`config.mk`:
```
export PLATFORM = ihp-sg13g2
export DESIGN_NAME = dht11_responder
export DESIGN_NICKNAME = d
export VERILOG_FILES = /design/src/rtl/dht11_pkg.sv /design/src/rtl/dht11_us_tick.sv /design/src/rtl/dht11_responder.sv
export SDC_FILE = /design/constraint.sdc
export NUM_CORES = 1
export LEC_CHECK = 0
export ABC_CLOCK_PERIOD_IN_PS = 2800
export BUFFER_PORTS_ARGS = -buffer_cell sg13g2_buf_4
export CAP_MARGIN = 20
export CORE_MARGIN = 20
export CORE_UTILIZATION = 30
export CTS_CLUSTER_DIAMETER = 120
export DETAILED_ROUTE_END_ITERATION = 16
export SYNTH_ARGS = -nofsm -noshare
export SYNTH_HDL_FRONTEND = slang
export SYNTH_HIERARCHICAL = 1
export SYNTH_SLANG_ARGS = --single-unit
```
`constraint.sdc`:
```
create_clock -name clk -period 2.8 [get_ports clk]
set_input_delay 0.56 -clock clk [delete_from_list [all_inputs] [get_ports clk]]
set_output_delay 0.56 -clock clk [all_outputs]
set_load 0.01 [all_outputs]
```
`src/rtl/dht11_pkg.sv`:
```
// Shared DHT11 definitions: responder states, phase lengths in microseconds,
// frame width and the payload checksum used by both ends of the link.
package dht11_pkg;

  typedef enum logic [2:0] {
    IDLE, HOST_LOW, GAP, ACK_LOW, ACK_HIGH, BIT_LOW, BIT_HIGH, END_LOW
  } state_t;

  localparam int unsigned GAP_US       = 30;
  localparam int unsigned ACK_LOW_US   = 80;
  localparam int unsigned ACK_HIGH_US  = 80;
  localparam int unsigned BIT_LOW_US   = 50;
  localparam int unsigned BIT0_HIGH_US = 26;
  localparam int unsigned BIT1_HIGH_US = 70;
  localparam int unsigned END_LOW_US   = 50;
  localparam int unsigned FRAME_BITS   = 40;

  function automatic logic [7:0] dht11_cksum(input logic [7:0] b0, input logic [7:0] b1,
                                             input logic [7:0] b2, input logic [7:0] b3);
    return b0 + b1 + b2 + b3;
  endfunction

endpackage

```
`src/rtl/dht11_us_tick.sv`:
```
// Microsecond prescaler: one-cycle tick every CYC_PER_US clocks, restartable
// so that every FSM phase starts counting from a fresh microsecond.
module dht11_us_tick #(
  parameter int CYC_PER_US = 100
) (
  input  logic clk,
  input  logic rst_n,
  input  logic restart,
  output logic tick
);
  localparam int CW = (CYC_PER_US > 1) ? $clog2(CYC_PER_US) : 1;

  logic [CW-1:0] cnt;
  logic          wrap;

  assign wrap = (cnt == CW'(CYC_PER_US - 1));
  // A stale wrap from the previous phase must not leak into the new one.
  assign tick = wrap && !restart;

  always_ff @(posedge clk or negedge rst_n) begin
    if (!rst_n)                cnt <= '0;
    else if (restart || wrap)  cnt <= '0;
    else                       cnt <= cnt + CW'(1);
  end

endmodule

```
`src/rtl/dht11_responder.sv`:
```
// DHT11 device-side responder: detects a host start pulse, answers with ACK and
// a 40-bit frame, open-drain. Optional DHT11_RESP_CKSUM_FAULT_EN adds cksum_fault.
module dht11_responder
  import dht11_pkg::*;
#(
  parameter int CYC_PER_US   = 100,
  parameter int START_MIN_US = 10000
) (
  input  logic       clk,
  input  logic       rst_n,
  input  logic       dht_in,
  input  logic [7:0] hum_int,
  input  logic [7:0] hum_dec,
  input  logic [7:0] temp_int,
  input  logic [7:0] temp_dec,
`ifdef DHT11_RESP_CKSUM_FAULT_EN
  input  logic       cksum_fault,
`endif
  output logic       dht_oe,
  output logic       busy,
  output logic       frame_done,
  output logic       bus_err
);

  logic                  sync1, s;
  state_t                state, nxt;
  logic                  restart, tick, low_seen, abort, phase_end, shift;
  logic [15:0]           us_cnt, phase_len;
  logic [5:0]            bit_cnt;
  logic [FRAME_BITS-1:0] shreg;
  logic [7:0]            cks;

  // Line idles high via the pull-up, so the synchronizer resets to 1.
  always_ff @(posedge clk or negedge rst_n) begin
    if (!rst_n) {sync1, s} <= 2'b11;
    else        {sync1, s} <= {dht_in, sync1};
  end

  dht11_us_tick #(.CYC_PER_US(CYC_PER_US)) u_tick (
    .clk     (clk),
    .rst_n   (rst_n),
    .restart (restart),
    .tick    (tick)
  );

`ifdef DHT11_RESP_CKSUM_FAULT_EN
  assign cks = dht11_cksum(hum_int, hum_dec, temp_int, temp_dec) ^ {7'd0, cksum_fault};
`else
  assign cks = dht11_cksum(hum_int, hum_dec, temp_int, temp_dec);
`endif

  always_comb begin
    phase_len = '0;
    case (state)
      GAP:      phase_len = 16'(GAP_US);
      ACK_LOW:  phase_len = 16'(ACK_LOW_US);
      ACK_HIGH: phase_len = 16'(ACK_HIGH_US);
      BIT_LOW:  phase_len = 16'(BIT_LOW_US);
      BIT_HIGH: phase_len = shreg[FRAME_BITS-1] ? 16'(BIT1_HIGH_US) : 16'(BIT0_HIGH_US);
      END_LOW:  phase_len = 16'(END_LOW_US);
      default:  phase_len = '0;
    endcase
  end

  assign phase_end = tick && (us_cnt == phase_len - 16'd1);
  // Contention is only visible while we release the line.
  assign abort = tick && !s && low_seen &&
                 (state == GAP || state == ACK_HIGH || state == BIT_HIGH);
  assign shift = (state == BIT_HIGH) && phase_end && !abort;

  always_comb begin
    nxt = state;
    case (state)
      IDLE:     if (!s) nxt = HOST_LOW;
      HOST_LOW: if (s) nxt = (us_cnt >= 16'(START_MIN_US)) ? GAP : IDLE;
      GAP:      if (abort) nxt = HOST_LOW; else if (phase_end) nxt = ACK_LOW;
      ACK_LOW:  if (phase_end) nxt = ACK_HIGH;
      ACK_HIGH: if (abort) nxt = HOST_LOW; else if (phase_end) nxt = BIT_LOW;
      BIT_LOW:  if (phase_end) nxt = BIT_HIGH;
      BIT_HIGH: if (abort) nxt = HOST_LOW;
                else if (phase_end) nxt = (bit_cnt == 6'(FRAME_BITS - 1)) ? END_LOW : BIT_LOW;
      END_LOW:  if (phase_end) nxt = IDLE;
      default:  nxt = IDLE;
    endcase
  end

  always_ff @(posedge clk or negedge rst_n) begin
    if (!rst_n) begin
      state      <= IDLE;
      restart    <= 1'b0;
      us_cnt     <= '0;
      low_seen   <= 1'b0;
      bit_cnt    <= '0;
      shreg      <= '0;
      dht_oe     <= 1'b0;
      busy       <= 1'b0;
      frame_done <= 1'b0;
      bus_err    <= 1'b0;
    end else begin
      state      <= nxt;
      restart    <= (nxt != state);
      dht_oe     <= (nxt == ACK_LOW) || (nxt == BIT_LOW) || (nxt == END_LOW);
      frame_done <= (state == END_LOW) && (nxt == IDLE);
      bus_err    <= abort;

      if (nxt != state) begin
        us_cnt   <= '0;
        low_seen <= 1'b0;
      end else if (tick) begin
        if (us_cnt != '1) us_cnt <= us_cnt + 16'd1;
        low_seen <= !s;
      end

      if (state == HOST_LOW && nxt == GAP)
        busy <= 1'b1;
      else if (abort || (state == END_LOW && nxt == IDLE))
        busy <= 1'b0;

      if (state == GAP && nxt == ACK_LOW) begin
        shreg   <= {hum_int, hum_dec, temp_int, temp_dec, cks};
        bit_cnt <= '0;
      end else if (shift) begin
        shreg   <= {shreg[FRAME_BITS-2:0], 1'b0};
        bit_cnt <= bit_cnt + 6'd1;
      end
    end
  end

endmodule

```
==> results of run 1 <==
worst reg2reg max path, stage delays in order, from the launching register on:
cell	delay [ns]
dfrbpq_1	0.20
nor2_1	0.07
nand4_1	0.23
nor3_1	0.17
nand2_1	0.12
nor4_2	0.16
o21ai_1	0.11
nor4_1	0.17
and2_1	0.19
and3_1	0.30
buf_8	0.15
buf_1	0.13
mux2_1	0.18
nor2_1	0.07
nor3_1	0.05
routing by layer:
metal	part of all wire [%]	wire length, um	up-vias
Metal2	53	8330	1759
Metal4	0.98	153	0
Metal5	0	0	-
Metal3	46	7120	37
Metal1	-	-	2117
power breakdown:
part	internal [uW]	total (uW)	switching (uW)
Combinational	128	285	157
Clock	853	1220	362
Sequential	1520	1540	17.0
Total	2500	3040	536
worst paths after layout:
| check | startpoint | to | slack [ns] | depth (start not counted) |
|---|---|---|---|---|
| min in group asynchronous | rst_n | bit_cnt[0]$_DFFE_PN0P_ | 0.47 | 1 |
| max in group asynchronous | rst_n | shreg[38]$_DFFE_PN0P_ | 1.61 | 4 |
| worst max-delay path | u_tick/cnt[2]$_DFF_PN0_ | shreg[7]$_DFFE_PN0P_ | 0.37 | 14 |
| worst min-delay path | sync1$_DFF_PN1_ | s$_DFF_PN1_ | 0.20 | 0 |
| worst min register to register | sync1$_DFF_PN1_ | s$_DFF_PN1_ | 0.20 | 0 |
| worst max register to register | u_tick/cnt[2]$_DFF_PN0_ | shreg[7]$_DFFE_PN0P_ | 0.37 | 14 |
cells in the final DEF, fill, tap and decap left out, drive strengths merged:
cell type,instances
and4,1
dfrbpq,80
nor3,11
nor4,7
nor2b,8
a22oi,17
a221oi,3
nand3,19
nand2,62
inv,12
mux2,45
buf,98
nand4,17
or3,1
xor2,18
and3,9
or2,9
nand3b,3
or4,3
and2,7
nor2,75
o21ai,23
xnor2,45
a21oi,41
nand2b,4
a21o,6
kinds of logic after synthesis:
logic type	count (synthesis)	share of synthesized area, %
AO/OA/AOI/OAI	90	9.83
XOR/XNOR	63	9.97
buffers and inverters	52	6.21
flip-flops	80	42.7
multiplexers	45	8.94
AND/OR/NAND/NOR	236	22.3
cell type report:
cell class | instances | share of cell area [%]
inverters | 12 | 0.686
clock buffers | 17 | 7.27
flip-flops and latches | 80 | 38.0
repair buffers | 81 | 8.62
multi-input cells | 434 | 45.4
flip-flops by register name, indices dropped and copies added, names as in the netlist:
signal,count
shreg,40
us_cnt,16
u_tick/cnt,7
bit_cnt,6
state,3
bus_err,1
busy,1
dht_oe,1
frame_done,1
low_seen,1
restart,1
s,1
sync1,1
metrics by stage:
| step | util [%] | setup slack [ns] | hold WS, ns | cells | power (uW) |
|---|---|---|---|---|---|
| 2_1_floorplan | - | 0.667 | 0.184 | 566 | 1750 |
| 3_3_place_gp | 32.3 | 0.377 | 0.203 | 607 | 1840 |
| 5_1_grt | 34.8 | 0.00734 | 0.199 | 624 | 3140 |
| 6_report | 34.8 | 0.374 | 0.205 | 624 | 3040 |
| 3_5_place_dp | 32.3 | 0.358 | 0.198 | 607 | 1840 |
| 4_1_cts | 34.8 | 0.354 | 0.202 | 624 | 3060 |
==> impl_metrics.tcl, run 1 <==
set metrics [dict create \
    post-cts-setup-buffers 0 \
    drv_cap 0 \
    synth_area_leaders "dfrbpq_1, mux2_1, xnor2_1" \
    p_leak_uw 1.27 \
    yosysTopAreaCell "dfrbpq_1" \
    io_buffers 38 \
    routed_wl_mm 15.6 \
    yosysMostFrequentCell "dfrbpq_1" \
    synth_ff_type "dfrbpq_1" \
    io_pins 39 \
    vias 3913 \
    critPathMaxStageDelay_ns 0.30 \
    die_h_um 215 \
    ys_seq_area_share_pct 42.7 \
    maxSlewViolCount 0 \
    cp_top_family "simple AND/OR/NAND/NOR gates" \
    clockRootBuffer "buf_8" \
    syn_area_um2 9170 \
    synthToLayoutAreaGrowth_pct 12.4 \
    arrival_ns 2.60 \
    post_cts_resized 0 \
    grt_max_degree 17 \
    gr-max-usage-layer "Metal2" \
    worstPathCellList "nor2_1 -> nand4_1 -> nor3_1 -> nand2_1 -> nor4_2 -> o21ai_1 -> nor4_1 -> and2_1 -> and3_1 -> buf_8 -> buf_1 -> mux2_1 -> nor2_1 -> nor3_1" \
    drive_above_1_share_pct 11.5 \
    finalCritPeriodShare_pct 86.6 \
    finalCriticalPeriod_ns 2.43 \
    cts_buffer_depth 2 \
    track_usage_pct 4.80 \
    stdcell_area_um2 10300 \
    overflow 0 \
    dieArea_um2 46200 \
    hpwlAfterDp_mm 12.3 \
    htree_levels 4 \
    relSlewSlack_pct 85.4 \
    vias_per_cell 6.27 \
    clkLatencyLatePin_ns 0.29 \
    start_kind "flop" \
    syn_nets 601 \
    gp_congestion 0.512 \
    holdBufCountCts 0 \
    grt.metal2_usage_pct 11.8 \
    criticalPathCategory "flop to flop" \
    start_util_pct 30.9 \
    clock-sinks 80 \
    slowest_stage "and3_1" \
    antenna_left 0 \
    clock_skew_ns 0.00480 \
    multi_input_area_um2 4680 \
    run_status "finished with violations" \
    wl_per_cell_um 25.0 \
    finalSetupTns_ns 0 \
    hold_path_class "flop to flop" \
    cts_tree "built" \
    seqCellArea_um2 3920 \
    dr.pass1.iters 4 \
    worstPathRequired_ns 2.97 \
    drc 0 \
    core_area_um2 29600 \
    core.rowCount 45 \
    yosys.area.top_type_share_pct 42.7 \
    placed_area_um2 9560 \
    grt_pass1_vias 4154 \
    violations "max-fanout violations" \
    layout.nets 661 \
    numCtsBuffers 17 \
    ys_types 36 \
    ys_top_cells_by_count "dfrbpq_1, nor2_1, nand2_1, xnor2_1, mux2_1" \
    fill_cells 1905 \
    ir_drop_uv 3640 \
    antenna_found_initial 0 \
    rsz0062_at_grt "false" \
    nWellTaps 0 \
    path_buf_inv 2 \
    path_clk_slew_ns 0.03 \
    endpoint_kind "flop" \
    finalSetupViolCount 0 \
    drt_iter0_markers 149 \
    num_antenna_cells 0 \
    hold_viol_final 0 \
    drv_fanout 1 \
    use_metal4_pct 0 \
    crit_fanout 8 \
    powerDensity_nw_per_um2 295 \
    die_w_um 215 \
    grt_pass1_wl_mm 25.5 \
    netlist_instances 566 \
    grt_use_metal3_pct 7.85 \
    max_freq_ghz 0.412 \
    ys_ff_latch 80 \
    worst_pin_slew_ns 0.367 \
    synth_area_per_cell_um2 16.2 \
    ys_warn_count 4 \
]
(Power assumes the default switching activity.)
==> run 2, diff against run 1 <==
--- a/config.mk
+++ b/config.mk
@@ -9,9 +9,10 @@
 export BUFFER_PORTS_ARGS = -buffer_cell sg13g2_buf_4
 export CAP_MARGIN = 20
 export CORE_MARGIN = 20
-export CORE_UTILIZATION = 30
+export CORE_UTILIZATION = 50
 export CTS_CLUSTER_DIAMETER = 120
 export DETAILED_ROUTE_END_ITERATION = 16
+export PLACE_DENSITY = 0.69
 export SYNTH_ARGS = -nofsm -noshare
 export SYNTH_HDL_FRONTEND = slang
 export SYNTH_HIERARCHICAL = 1
==> impl_metrics.tcl, run 2 (same netlist as run 1, synthesis figures left out) <==
set metrics [dict create \
    numCtsBuffers 17 \
    r2r_slack_ns 0.34 \
    grt_pass1_wl_mm 25.4 \
    hold_depth 0 \
    max_freq_ghz 0.406 \
    rsz0062_at_grt "false" \
    preCtsSetupSlack_ns 0.309 \
    crit_cells 14 \
    io_buffers 38 \
    path_buf_inv 2 \
    maxSlewViolCount 0 \
    vias 4000 \
    path_clk_slew_ns 0.03 \
    run_status "finished with violations" \
    post_cts_resized 0 \
    ir_drop_uv 2320 \
    start_util_pct 51.4 \
    grt_pass1_vias 4168 \
    die_w_um 175 \
    gp_congestion 0.497 \
    hpwlAfterDp_mm 11.8 \
    die_h_um 175 \
    hold_path_class "flop to flop" \
    critPathMaxStageDelay_ns 0.27 \
    hold_path_end "s$_DFF_PN1_" \
    hold_viol_final 0 \
    start_kind "flop" \
    layout.nets 659 \
    worstPathCellList "nor2_1 -> nand4_1 -> nor3_1 -> nand2_1 -> nor4_2 -> o21ai_1 -> nor4_1 -> and2_1 -> and3_1 -> buf_1 -> buf_1 -> mux2_1 -> nor2_1 -> a21oi_1" \
    endpoint_kind "flop" \
    synthToLayoutAreaGrowth_pct 8.21 \
    finalSetupTns_ns 0 \
    finalCritPeriodShare_pct 87.9 \
    overflow 0 \
    wl_per_cell_um 24.5 \
    num_antenna_cells 0 \
    top_regs "shreg x40, us_cnt x16, u_tick/cnt x7" \
    timing.rr.start "u_tick/cnt[2]$_DFF_PN0_" \
    finalSetupViolCount 0 \
    worstPathRequired_ns 3.01 \
    vias_per_cell 6.43 \
    drv_cap 0 \
    p_leak_uw 0.553 \
    criticalPathCategory "flop to flop" \
    drc 0 \
    relSlewSlack_pct 87.3 \
    final_cell_mix "dfrbpq_1, nor2_1, nand2_1" \
    routed_wl_mm 15.3 \
    largest-register "shreg" \
    drt_iter0_markers 167 \
    min_from "sync1$_DFF_PN1_" \
    core_area_um2 17800 \
    fill_cells 980 \
    clockRootBuffer "buf_4" \
    reg2reg_depth 14 \
    violations "max-fanout violations" \
    antenna_found_initial 0 \
    cts_buffer_depth 2 \
    antenna_left 0 \
    core.rowCount 35 \
    largest_register_ff_count 40 \
    post-cts-setup-buffers 0 \
    clock_skew_ns 0.00476 \
    finalCriticalPeriod_ns 2.46 \
    final_common_cell "dfrbpq_1" \
    htree_levels 4 \
    slowest_stage "and3_1" \
    dr.pass1.iters 4 \
    clock-sinks 80 \
    worst_slack_ns 0.339 \
    r2r_end "shreg[2]$_DFFE_PN0P_" \
    worst_pin_slew_ns 0.319 \
    io_pins 39 \
    dieArea_um2 30800 \
    drive_above_1_share_pct 11.6 \
    clkLatencyLatePin_ns 0.34 \
    grt_max_degree 17 \
    arrival_ns 2.67 \
    drv_fanout 1 \
    holdBufCountCts 0 \
    cts_tree "built" \
    track_usage_pct 7.02 \
    nWellTaps 0 \
    powerDensity_nw_per_um2 256 \
    cp_top_family "simple AND/OR/NAND/NOR gates" \
    crit_fanout 7 \
]
-- run 2: area by class of cell --
| type | instances | area [um2] | area share (%) |
|---|---|---|---|
| sequential | 80 | 3920 | 39.5 |
| timing repair buffer | 79 | 860 | 8.67 |
| multi-input combinational | 434 | 4680 | 47.2 |
| clock buffer | 17 | 392 | 3.95 |
| inverter | 12 | 70.8 | 0.713 |
-- run 2: worst max path at each step --
stage / startpoint / end / slack, ns
2_1_floorplan: u_tick/cnt[2]$_DFF_PN0_ / shreg[25]$_DFFE_PN0P_ / 0.67
3_3_place_gp: temp_int[1] / shreg[6]$_DFFE_PN0P_ / 0.35
3_5_place_dp: temp_int[1] / shreg[6]$_DFFE_PN0P_ / 0.31
4_1_cts: u_tick/cnt[2]$_DFF_PN0_ / shreg[2]$_DFFE_PN0P_ / 0.35
5_1_grt: u_tick/cnt[2]$_DFF_PN0_ / us_cnt[1]$_DFFE_PN0P_ / 0.12
6_report: u_tick/cnt[2]$_DFF_PN0_ / shreg[2]$_DFFE_PN0P_ / 0.34
-- run 2: worst reg2reg max path, delay by kind of cell, from the launching register on --
| family | cells | stage delay (ns) |
|---|---|---|
| AO/OA/AOI/OAI | 2 | 0.15 |
| buffers and inverters | 2 | 0.35 |
| multiplexers | 1 | 0.17 |
| flip-flops | 1 | 0.21 |
| AND/OR/NAND/NOR | 9 | 1.46 |
-- run 2: stage by stage --
| step | std cells | power [uW] | instance area [um2] | hold WS [ns] | utilization, % |
|---|---|---|---|---|---|
| floorplan | 566 | 1750 | 9170 | 0.184 | - |
| global placement | 605 | 1830 | 9530 | 0.186 | 53.4 |
| detailed placement | 605 | 1830 | 9530 | 0.187 | 53.4 |
| CTS | 622 | 2550 | 9920 | 0.207 | 55.6 |
| global route | 622 | 2620 | 9920 | 0.217 | 55.6 |
| finish | 622 | 2540 | 9920 | 0.206 | 55.6 |
-- run 2: power by group --
group / switching [uW] / internal (uW)
sequential: 17.7 / 1520
combinational: 154 / 127
clock: 285 / 430
total: 457 / 2080
-- run 2: metal layers --
layer   global-route usage (%)  wire (um)  vias up
Metal1                       -          -     2109
Metal2                    18.9       8550     1814
Metal3                    10.2       6360       75
Metal4                       0        357        2
Metal5                       0          2        -
==> run 3, diff against run 2 <==
--- a/config.mk
+++ b/config.mk
@@ -7,12 +7,12 @@
 export LEC_CHECK = 0
 export ABC_CLOCK_PERIOD_IN_PS = 2800
 export BUFFER_PORTS_ARGS = -buffer_cell sg13g2_buf_4
-export CAP_MARGIN = 20
 export CORE_MARGIN = 20
 export CORE_UTILIZATION = 50
 export CTS_CLUSTER_DIAMETER = 120
 export DETAILED_ROUTE_END_ITERATION = 16
 export PLACE_DENSITY = 0.69
+export RECOVER_POWER = 100
 export SYNTH_ARGS = -nofsm -noshare
 export SYNTH_HDL_FRONTEND = slang
 export SYNTH_HIERARCHICAL = 1
==> impl_metrics.tcl, run 3 (same netlist as run 1, synthesis figures left out) <==
set metrics [dict create \
    run_status "finished with violations" \
    violations "max-fanout violations" \
    finalCritPeriodShare_pct 90.6 \
    grt_pass1_wl_mm 25.4 \
    clockRootBuffer "buf_4" \
    vias 3994 \
    post_cts_resized 0 \
    largest-register "shreg" \
    track_usage_pct 7.02 \
    fill_cells 979 \
    vias_per_cell 6.42 \
    htree_levels 4 \
    layout.nets 659 \
    worstPathRequired_ns 3.02 \
    drc 0 \
    top_regs "shreg x40, us_cnt x16, u_tick/cnt x7" \
    drv_cap 0 \
    hold_path_class "flop to flop" \
    drt_iter0_markers 198 \
    cts_tree "built" \
    r2r_slack_ns 0.26 \
    holdBufCountCts 0 \
    grt_max_degree 17 \
    finalCriticalPeriod_ns 2.54 \
    critPathMaxStageDelay_ns 0.27 \
    clock_skew_ns 0.00416 \
    wl_per_cell_um 24.6 \
    io_buffers 38 \
    antenna_left 0 \
    final_cell_mix "dfrbpq_1, nor2_1, nand2_1" \
    num_antenna_cells 0 \
    cts_buffer_depth 2 \
    dr.pass1.iters 4 \
    grt_pass1_vias 4168 \
    numCtsBuffers 17 \
    overflow 0 \
    arrival_ns 2.75 \
    core_area_um2 17800 \
    post-cts-setup-buffers 0 \
    endpoint_kind "flop" \
    path_clk_slew_ns 0.03 \
    clock-sinks 80 \
    dieArea_um2 30800 \
    criticalPathCategory "flop to flop" \
    maxSlewViolCount 0 \
    crit_fanout 7 \
    core.rowCount 35 \
    rsz0062_at_grt "false" \
    final_common_cell "dfrbpq_1" \
    synthToLayoutAreaGrowth_pct 7.99 \
    relSlewSlack_pct 87.3 \
    finish.utilization_pct 55.5 \
    largest_register_ff_count 40 \
    antenna_found_initial 0 \
    die_h_um 175 \
    start_util_pct 51.4 \
    clkLatencyLatePin_ns 0.34 \
    finalSetupTns_ns 0 \
    hpwlAfterDp_mm 11.8 \
    worstPathCellList "nor2_1 -> nand4_1 -> nor3_1 -> nand2_1 -> nor4_1 -> o21ai_1 -> nor4_1 -> and2_1 -> and3_1 -> buf_1 -> buf_4 -> mux2_1 -> mux2_1" \
    routed_wl_mm 15.3 \
    worst_pin_slew_ns 0.319 \
    drv_fanout 1 \
    finalSetupViolCount 0 \
    drive_above_1_share_pct 10.3 \
    powerDensity_nw_per_um2 256 \
    p_leak_uw 0.553 \
    nWellTaps 0 \
    gp_congestion 0.497 \
    max_freq_ghz 0.394 \
    slowest_stage "and3_1" \
    die_w_um 175 \
    start_kind "flop" \
    io_pins 39 \
    hold_viol_final 0 \
    ir_drop_uv 2320 \
]
-- run 3: final cells by class --
class	count	area, um2	area share, %
clock buffers	17	392	3.96
multi-input cells	434	4670	47.2
repair buffers	79	851	8.59
inverters	12	70.8	0.715
flip-flops and latches	80	3920	39.6
-- run 3: worst paths after layout --
path / cells after the start / from / to
max: 13 / u_tick/cnt[2]$_DFF_PN0_ / shreg[36]$_DFFE_PN0P_
min: 0 / sync1$_DFF_PN1_ / s$_DFF_PN1_
max reg2reg: 13 / u_tick/cnt[2]$_DFF_PN0_ / shreg[36]$_DFFE_PN0P_
min reg2reg: 0 / sync1$_DFF_PN1_ / s$_DFF_PN1_
max in group asynchronous: 4 / rst_n / shreg[17]$_DFFE_PN0P_
min in group asynchronous: 1 / rst_n / sync1$_DFF_PN1_
-- run 3: power breakdown --
group          internal [uW]  switching, uW
clock                    430            285
combinational            127            154
sequential              1520           17.6
-- run 3: worst max-delay path: cells and delay by family, from the launching register on --
family	cells	cell delay [ns]
flip-flops	1	0.21
AND/OR/NAND/NOR	8	1.40
AO/OA/AOI/OAI	1	0.12
multiplexers	2	0.29
buffers and inverters	2	0.40
-- run 3: layer usage --
metal | routed length, um | track usage (%)
Metal2 | 8580 | 18.9
Metal4 | 332 | 0
Metal5 | 15 | 0
Metal3 | 6360 | 10.2
-- run 3: stage by stage --
stage / cell area [um2] / worst slack (ns) / instances / hold WS [ns] / power (uW)
2_1_floorplan: 9170 / 0.667 / 566 / 0.184 / 1750
3_3_place_gp: 9530 / 0.351 / 605 / 0.186 / 1830
3_5_place_dp: 9530 / 0.309 / 605 / 0.187 / 1830
4_1_cts: 9920 / 0.353 / 622 / 0.207 / 2550
5_1_grt: 9900 / 0.104 / 622 / 0.217 / 2620
6_report: 9900 / 0.264 / 622 / 0.206 / 2540
